<file path="config.mk">
export PLATFORM = ihp-sg13g2
export DESIGN_NAME = axis_packet_fifo
export DESIGN_NICKNAME = d
export VERILOG_FILES = /design/src/rtl/axis_pkg.sv /design/src/rtl/axis_sdp_ram.sv /design/src/rtl/axis_packet_fifo.sv
export SDC_FILE = /design/constraint.sdc
export NUM_CORES = 2
export LEC_CHECK = 0
export BUFFER_PORTS_ARGS = -buffer_cell sg13g2_buf_2
export CELL_PAD_IN_SITES_DETAIL_PLACEMENT = 1
export CELL_PAD_IN_SITES_GLOBAL_PLACEMENT = 2
export CORE_ASPECT_RATIO = 0.6
export CORE_UTILIZATION = 53
export DETAILED_ROUTE_END_ITERATION = 7
export MAX_ROUTING_LAYER = Metal4
export PLACE_DENSITY = 0.95
export SYNTH_ARGS = -nofsm -noshare
export SYNTH_HDL_FRONTEND = slang
export SYNTH_HIERARCHICAL = 1
export SYNTH_SLANG_ARGS = --single-unit
</file>
<file path="constraint.sdc">
create_clock -name axis_aclk -period 4.35 [get_ports axis_aclk]
set_input_delay 0.435 -clock axis_aclk [delete_from_list [all_inputs] [get_ports axis_aclk]]
set_output_delay 0.435 -clock axis_aclk [all_outputs]
set_load 0.02 [all_outputs]
</file>
<file path="src/rtl/axis_pkg.sv">
`default_nettype none
// ============================================================================
//  Module   : axis_pkg
//  Purpose  : Shared AXI4-Stream word definitions for the arbiter / FIFO path.
//  Revision : 1.0  initial release
// ============================================================================
package axis_pkg;

    localparam int AXIS_DATA_W = 32;

    // One stream beat as stored in buffers: tlast travels with its data.
    typedef struct packed {
        logic                   tlast;
        logic [AXIS_DATA_W-1:0] tdata;
    } axis_word_t;

endpackage : axis_pkg
`default_nettype wire

</file>
<file path="src/rtl/axis_sdp_ram.sv">
`default_nettype none
// ============================================================================
//  Module   : axis_sdp_ram
//  Purpose  : Simple dual-port word RAM, one write port and one registered
//             read port, shaped for block-RAM inference.
//  Revision : 1.0  initial release
// ============================================================================
module axis_sdp_ram
    import axis_pkg::*;
#(
    parameter int DEPTH  = 64,
    parameter int ADDR_W = $clog2(DEPTH)
) (
    input  logic              clk,
    input  logic              wr_en,
    input  logic [ADDR_W-1:0] wr_addr,
    input  axis_word_t        wr_data,
    input  logic              rd_en,
    input  logic [ADDR_W-1:0] rd_addr,
    output axis_word_t        rd_data
);

    axis_word_t r_mem [DEPTH];
    axis_word_t r_rd_data;

    // Write port: no reset so the array maps onto block RAM.
    always_ff @(posedge clk) begin
        if (wr_en) begin
            r_mem[wr_addr] <= wr_data;
        end
    end

    // Registered read port: output holds until the next enabled read.
    always_ff @(posedge clk) begin
        if (rd_en) begin
            r_rd_data <= r_mem[rd_addr];
        end
    end

    assign rd_data = r_rd_data;

endmodule : axis_sdp_ram
`default_nettype wire

</file>
<file path="src/rtl/axis_packet_fifo.sv">
`default_nettype none
// ============================================================================
//  Module   : axis_packet_fifo
//  Purpose  : Store-and-forward AXI4-Stream packet FIFO. A packet is shown
//             to the consumer only once complete, except for oversize
//             packets which are force-released when the buffer fills.
//  Revision : 1.0  initial release
// ============================================================================
module axis_packet_fifo
    import axis_pkg::*;
#(
    parameter int DEPTH  = 64,
    parameter int ADDR_W = $clog2(DEPTH)
) (
    input  logic                   axis_aclk,
    input  logic                   axis_aresetn,
    input  logic [AXIS_DATA_W-1:0] s_axis_tdata,
    input  logic                   s_axis_tvalid,
    output logic                   s_axis_tready,
    input  logic                   s_axis_tlast,
    output logic [AXIS_DATA_W-1:0] m_axis_tdata,
    output logic                   m_axis_tvalid,
    input  logic                   m_axis_tready,
    output logic                   m_axis_tlast,
    output logic [ADDR_W:0]        level,
    output logic [ADDR_W:0]        pkt_count,
    output logic                   overflow_release
);

    localparam logic [ADDR_W:0]   LVL_ZERO = '0;
    localparam logic [ADDR_W:0]   LVL_ONE  = (ADDR_W+1)'(1);
    localparam logic [ADDR_W:0]   LVL_FULL = (ADDR_W+1)'(DEPTH);
    localparam logic [ADDR_W-1:0] PTR_ONE  = ADDR_W'(1);

    // Words flow RAM -> prefetch stage -> output register. The prefetch
    // stage is either the RAM read register or a bypass copy of a word
    // written while the RAM had nothing else waiting, so a freshly completed
    // packet reaches the output one edge after its tlast is accepted.
    logic [ADDR_W-1:0] r_wr_ptr;
    logic [ADDR_W-1:0] r_rd_ptr;
    logic [ADDR_W:0]   r_level;
    logic [ADDR_W:0]   r_pkt_count;
    logic              r_pf_valid;
    logic              r_pf_byp;
    axis_word_t        r_byp_word;
    logic              r_out_valid;
    axis_word_t        r_out_word;
    logic              r_in_pkt;
    logic              r_overflow;

    axis_word_t        w_in_word;
    axis_word_t        w_ram_q;
    axis_word_t        w_pf_word;
    logic              w_wr;
    logic              w_del;
    logic [ADDR_W:0]   w_unfetched;
    logic [ADDR_W:0]   w_pend_pkts;
    logic              w_full;
    logic              w_release;
    logic              w_load_out;
    logic              w_pf_free;
    logic              w_ram_rd;
    logic              w_byp;
    logic              w_fetch;
    logic              w_forced;

    assign w_in_word   = '{tlast: s_axis_tlast, tdata: s_axis_tdata};
    assign w_full      = (r_level == LVL_FULL);
    assign w_wr        = s_axis_tvalid & s_axis_tready;
    assign w_del       = r_out_valid & m_axis_tready;
    assign w_pf_word   = r_pf_byp ? r_byp_word : w_ram_q;

    // Words sitting in RAM that have not moved into a pipeline stage.
    assign w_unfetched = r_level - (ADDR_W+1)'(r_pf_valid) - (ADDR_W+1)'(r_out_valid);

    // Complete packets not yet started on the output; a tlast word already
    // in the output register belongs to a packet that has been launched.
    assign w_pend_pkts = r_pkt_count - (ADDR_W+1)'(r_out_valid & r_out_word.tlast);

    // Mid-packet keeps the grant; at a packet boundary start only a complete
    // packet, or an oversize one once the buffer is full.
    assign w_release   = r_in_pkt | (w_pend_pkts != LVL_ZERO) | w_full;
    assign w_forced    = ~r_in_pkt & (w_pend_pkts == LVL_ZERO) & w_full;
    assign w_load_out  = r_pf_valid & w_release & (~r_out_valid | w_del);
    assign w_pf_free   = ~r_pf_valid | w_load_out;
    assign w_ram_rd    = w_pf_free & (w_unfetched != LVL_ZERO);
    assign w_byp       = w_pf_free & (w_unfetched == LVL_ZERO) & w_wr;
    assign w_fetch     = w_ram_rd | w_byp;

    axis_sdp_ram #(
        .DEPTH  (DEPTH),
        .ADDR_W (ADDR_W)
    ) u_ram (
        .clk     (axis_aclk),
        .wr_en   (w_wr),
        .wr_addr (r_wr_ptr),
        .wr_data (w_in_word),
        .rd_en   (w_ram_rd),
        .rd_addr (r_rd_ptr),
        .rd_data (w_ram_q)
    );

    // Pointers, occupancy counters, pipeline valid flags and release state.
    always_ff @(posedge axis_aclk or negedge axis_aresetn) begin
        if (!axis_aresetn) begin
            r_wr_ptr    <= '0;
            r_rd_ptr    <= '0;
            r_level     <= '0;
            r_pkt_count <= '0;
            r_pf_valid  <= 1'b0;
            r_pf_byp    <= 1'b0;
            r_out_valid <= 1'b0;
            r_in_pkt    <= 1'b0;
            r_overflow  <= 1'b0;
        end else begin
            if (w_wr) begin
                r_wr_ptr <= r_wr_ptr + PTR_ONE;
            end
            if (w_fetch) begin
                r_rd_ptr   <= r_rd_ptr + PTR_ONE;
                r_pf_valid <= 1'b1;
                r_pf_byp   <= w_byp;
            end else if (w_load_out) begin
                r_pf_valid <= 1'b0;
            end
            case ({w_wr, w_del})
                2'b10:   r_level <= r_level + LVL_ONE;
                2'b01:   r_level <= r_level - LVL_ONE;
                default: r_level <= r_level;
            endcase
            case ({w_wr & s_axis_tlast, w_del & r_out_word.tlast})
                2'b10:   r_pkt_count <= r_pkt_count + LVL_ONE;
                2'b01:   r_pkt_count <= r_pkt_count - LVL_ONE;
                default: r_pkt_count <= r_pkt_count;
            endcase
            if (w_load_out) begin
                r_out_valid <= 1'b1;
                r_in_pkt    <= ~w_pf_word.tlast;
            end else if (w_del) begin
                r_out_valid <= 1'b0;
            end
            if (w_load_out & w_forced) begin
                r_overflow <= 1'b1;
            end
        end
    end

    // Data registers: bypass copy of an incoming word and the output word.
    always_ff @(posedge axis_aclk or negedge axis_aresetn) begin
        if (!axis_aresetn) begin
            r_byp_word <= '0;
            r_out_word <= '0;
        end else begin
            if (w_byp) begin
                r_byp_word <= w_in_word;
            end
            if (w_load_out) begin
                r_out_word <= w_pf_word;
            end
        end
    end

    assign s_axis_tready    = (r_level < LVL_FULL);
    assign m_axis_tdata     = r_out_word.tdata;
    assign m_axis_tlast     = r_out_word.tlast;
    assign m_axis_tvalid    = r_out_valid;
    assign level            = r_level;
    assign pkt_count        = r_pkt_count;
    assign overflow_release = r_overflow;

endmodule : axis_packet_fifo
`default_nettype wire
</file>
==> impl_metrics.csv <==
group,metric,value,unit
clocking,htreeDepth,6,
final_layout,areaGrowthSynthToFinish,14.09,%
route,avgRoutedWirePerCell,48.56,um
route,ant_nets,0,
grt,grt_pass1_vias,69955,
route,first_iter_violations,2829,
pwr,p_per_area,333.1,mW/mm2
worst_setup_path,cpPeakStageDelay,540,ps
place,dp_cells,9135,
sta,finalHoldWorstSlack,218.4,ps
worst_setup_path,end_kind,"register",
logic_synthesis,yosysWarnings,4,
final_layout,nNetsFinal,9528,
sta,fmax,0.2710,GHz
floorplan,die_area,0.4119,mm2
worst_setup_path,worstPathArrival,3990,ps
floorplan,die_h,504.2,um
pwr,max-vdd-ir-drop,7.499,mV
place,port_buffers,86,
final_layout,drive_above_1_share,6.895,%
logic_synthesis,synthCells,6710,
clocking,cts_buffers,354,
logic_synthesis,netlist_area,0.1944,mm2
logic_synthesis,syn_area_per_cell,28.98,um2
worst_setup_path,slowest_stage,"nand2b_1",
clocking,cts_tree,"built",
logic_synthesis,ys_seq_area_share,56.49,%
clocking,cts_sinks,2242,
grt,grt_overflow,0,
worst_setup_path,criticalPathCategory,"reg -> reg",
floorplan,initial_core_util,53.52,%
grt,grtUsageTotal,19.24,%
run,max_cap_viol_count,0,
route,post-route-drc-count,0,
clocking,clk_path_buf_depth,4,
floorplan,rows,123,
sta,finalHoldViolCount,0,
final_layout,final_cells,9529,
grt,antenna_found_initial,2,
floorplan,core,0.3633,mm2
final_layout,num_antenna_cells,0,
clocking,clock_latency,450,ps
route,via_count,62590,
worst_hold_path,holdPathStages,2,
floorplan,pin_count,87,
worst_setup_path,crit_required,4650,ps
clocking,hold_buffers,0,
worst_setup_path,cp-start-kind,"register",
final_layout,final.fill_count,19364,
sta,min_period,3690,ps
status,status,"completed",
sta,drv_fanout,0,
sta,clock_skew,18.95,ps
pwr,power.leakage,9583,nW
grt,grt_max_degree,9,
logic_synthesis,yosys_register_bits,2242,
place,gp_congestion,0.5819,
sta,worst_pin_slew,1288,ps
sta,fin_tns_setup,0,ps
clocking,cts.clk_slew.worst_paths,20,ps
worst_setup_path,cp_common_cell,"buf_1",
sta,post-route-period-util,84.82,%
sta,slew_headroom,48.65,%
grt,grt_pass1_wl,655900,um
worst_setup_path,ff2ff_path_depth,12,
route,drtPass1Iterations,5,
floorplan,nWellTaps,0,
sta,setup_viol,0,
clocking,cts_setup_buffers,0,
sta,rsz0062_at_grt,"no",
clocking,clockRootBuffer,"buf_16",
route,routed_wirelength,462800,um
worst_setup_path,crit_fanout,8,
final_layout,final_cell_mix,"mux2_1, dfrbpq_1, tiehi",
final_layout,final_core_util,61.06,%
sta,maxSlewViolCount,0,
worst_hold_path,hp-class,"in -> reg",
worst_setup_path,cp_cell_sequence,"nor4_2 -> nand3_1 -> nand4_1 -> a21o_2 -> and2_1 -> buf_1 -> nand2b_1 -> nor3_1 -> buf_1 -> a221oi_1 -> o21ai_1 -> a21o_1",
clocking,cts.repair.resized,0,
final_layout,mostFrequentLayoutCell,"mux2_1",
place,place_hpwl,339100,um
route,viasPerCell,6.568,
logic_synthesis,ys_types,40,
floorplan,dieWidth,817.0,um
==> registers in the layout (all words and copies together) (netlist names) <==
signal,flops
r_wr_ptr,6
r_pf_byp,1
r_in_pkt,1
r_pf_valid,1
u_ram/r_mem,2112
r_rd_ptr,6
pkt_count,7
r_byp_word,33
u_ram/rd_data,33
m_axis_tlast,1
overflow_release,1
m_axis_tvalid,1
m_axis_tdata,32
level,7
==> final timing paths <==
path | startpoint | slack [ps] | to
setup / recovery | level[2] | 660 | u_ram/rd_data[9]
hold / removal | s_axis_tdata[1] | 220 | r_byp_word[1]
setup reg to reg | level[2] | 660 | u_ram/rd_data[9]
hold reg to reg | m_axis_tdata[16] | 280 | m_axis_tdata[16]
max in group asynchronous | axis_aresetn | 2890 | r_wr_ptr[1]
min in group asynchronous | axis_aresetn | 330 | r_byp_word[11]
==> cells by family (layout without fill, tap and decap cells) <==
kind of cell / after synthesis / after routing / synth area share, %
simple gates: 589 / 589 / 2.751
other cells: 1 / 2145 / 0.003733
compound gates: 244 / 244 / 1.305
buf+inv: 798 / 1473 / 7.345
flops: 2242 / 2242 / 56.49
mux: 2808 / 2808 / 31.90
xor+xnor: 28 / 28 / 0.2090
==> cell type report <==
type                    instances  area (um2)  area share [%]
multi-input cells            3669       70320           31.70
flip-flops and latches       2242      109800           49.51
clock buffers                 394       17870           8.056
inverters                      18       103.4         0.04662
tie cells                    2145       15570           7.018
repair buffers               1061        8138           3.668
==> cell usage after synthesis <==
cell      number  share of area [%]
a21o_1        18               0.12
a21o_2         1             0.0075
a21oi_1       47               0.22
a221oi_1      35               0.26
a22oi_1       35               0.20
and2_1        47               0.22
and3_1         5              0.033
and3_2         1             0.0065
and4_1         4              0.030
buf_1        282                1.1
buf_16        85                2.0
buf_2         36               0.17
buf_4        104               0.78
buf_8        273                3.3
dfrbpq_1    2242                 56
inv_1         15              0.042
inv_2          3              0.011
mux2_1      2253                 21
mux4_1       555                 11
nand2_1      143               0.53
nand2_2        4              0.022
nand2b_1      72               0.34
nand2b_2       1             0.0075
nand3_1       65               0.30
nand3b_1       4              0.026
nand4_1       27               0.15
nor2_1        54               0.20
nor2_2        44               0.25
nor2b_1       33               0.15
nor2b_2        7              0.046
nor3_1        41               0.19
nor4_1         7              0.039
nor4_2         4              0.045
o21ai_1      108               0.50
or2_1          9              0.042
or3_1         10              0.065
or4_1          7              0.052
tiehi          1             0.0037
xnor2_1       18               0.13
xor2_1        10              0.075
==> through the flow <==
step | setup WS [ps] | total power [mW] | instance area (um2)
3_5_place_dp | 759.2 | 53.67 | 204000
2_1_floorplan | 2618 | 50.36 | 210000
5_1_grt | 428.8 | 75.61 | 221800
4_1_cts | 702.6 | 73.50 | 221800
3_3_place_gp | 792.6 | 53.18 | 204000
6_report | 660.3 | 73.89 | 221800
==> per-layer routing <==
| layer | wire, um | vias up | GRT usage (%) |
|---|---|---|---|
| Metal1 | - | 30410 | - |
| Metal5 | 0 | - | - |
| Metal2 | 216700 | 31280 | 29.27 |
| Metal3 | 239200 | 900 | 26.58 |
| Metal4 | 6825 | 0 | 0.1887 |
==> power breakdown <==
part           switching (mW)  internal [mW]
clock network            6.73           13.2
logic                    7.29           9.66
registers                2.20           34.8
==> critical path, delay by kind of cell, from the launching register on <==
kind,cells,cell delay (ps)
flops,1,250
buf+inv,2,700
compound gates,4,690
simple gates,6,1900
Power figures use the tool's default switching activity.
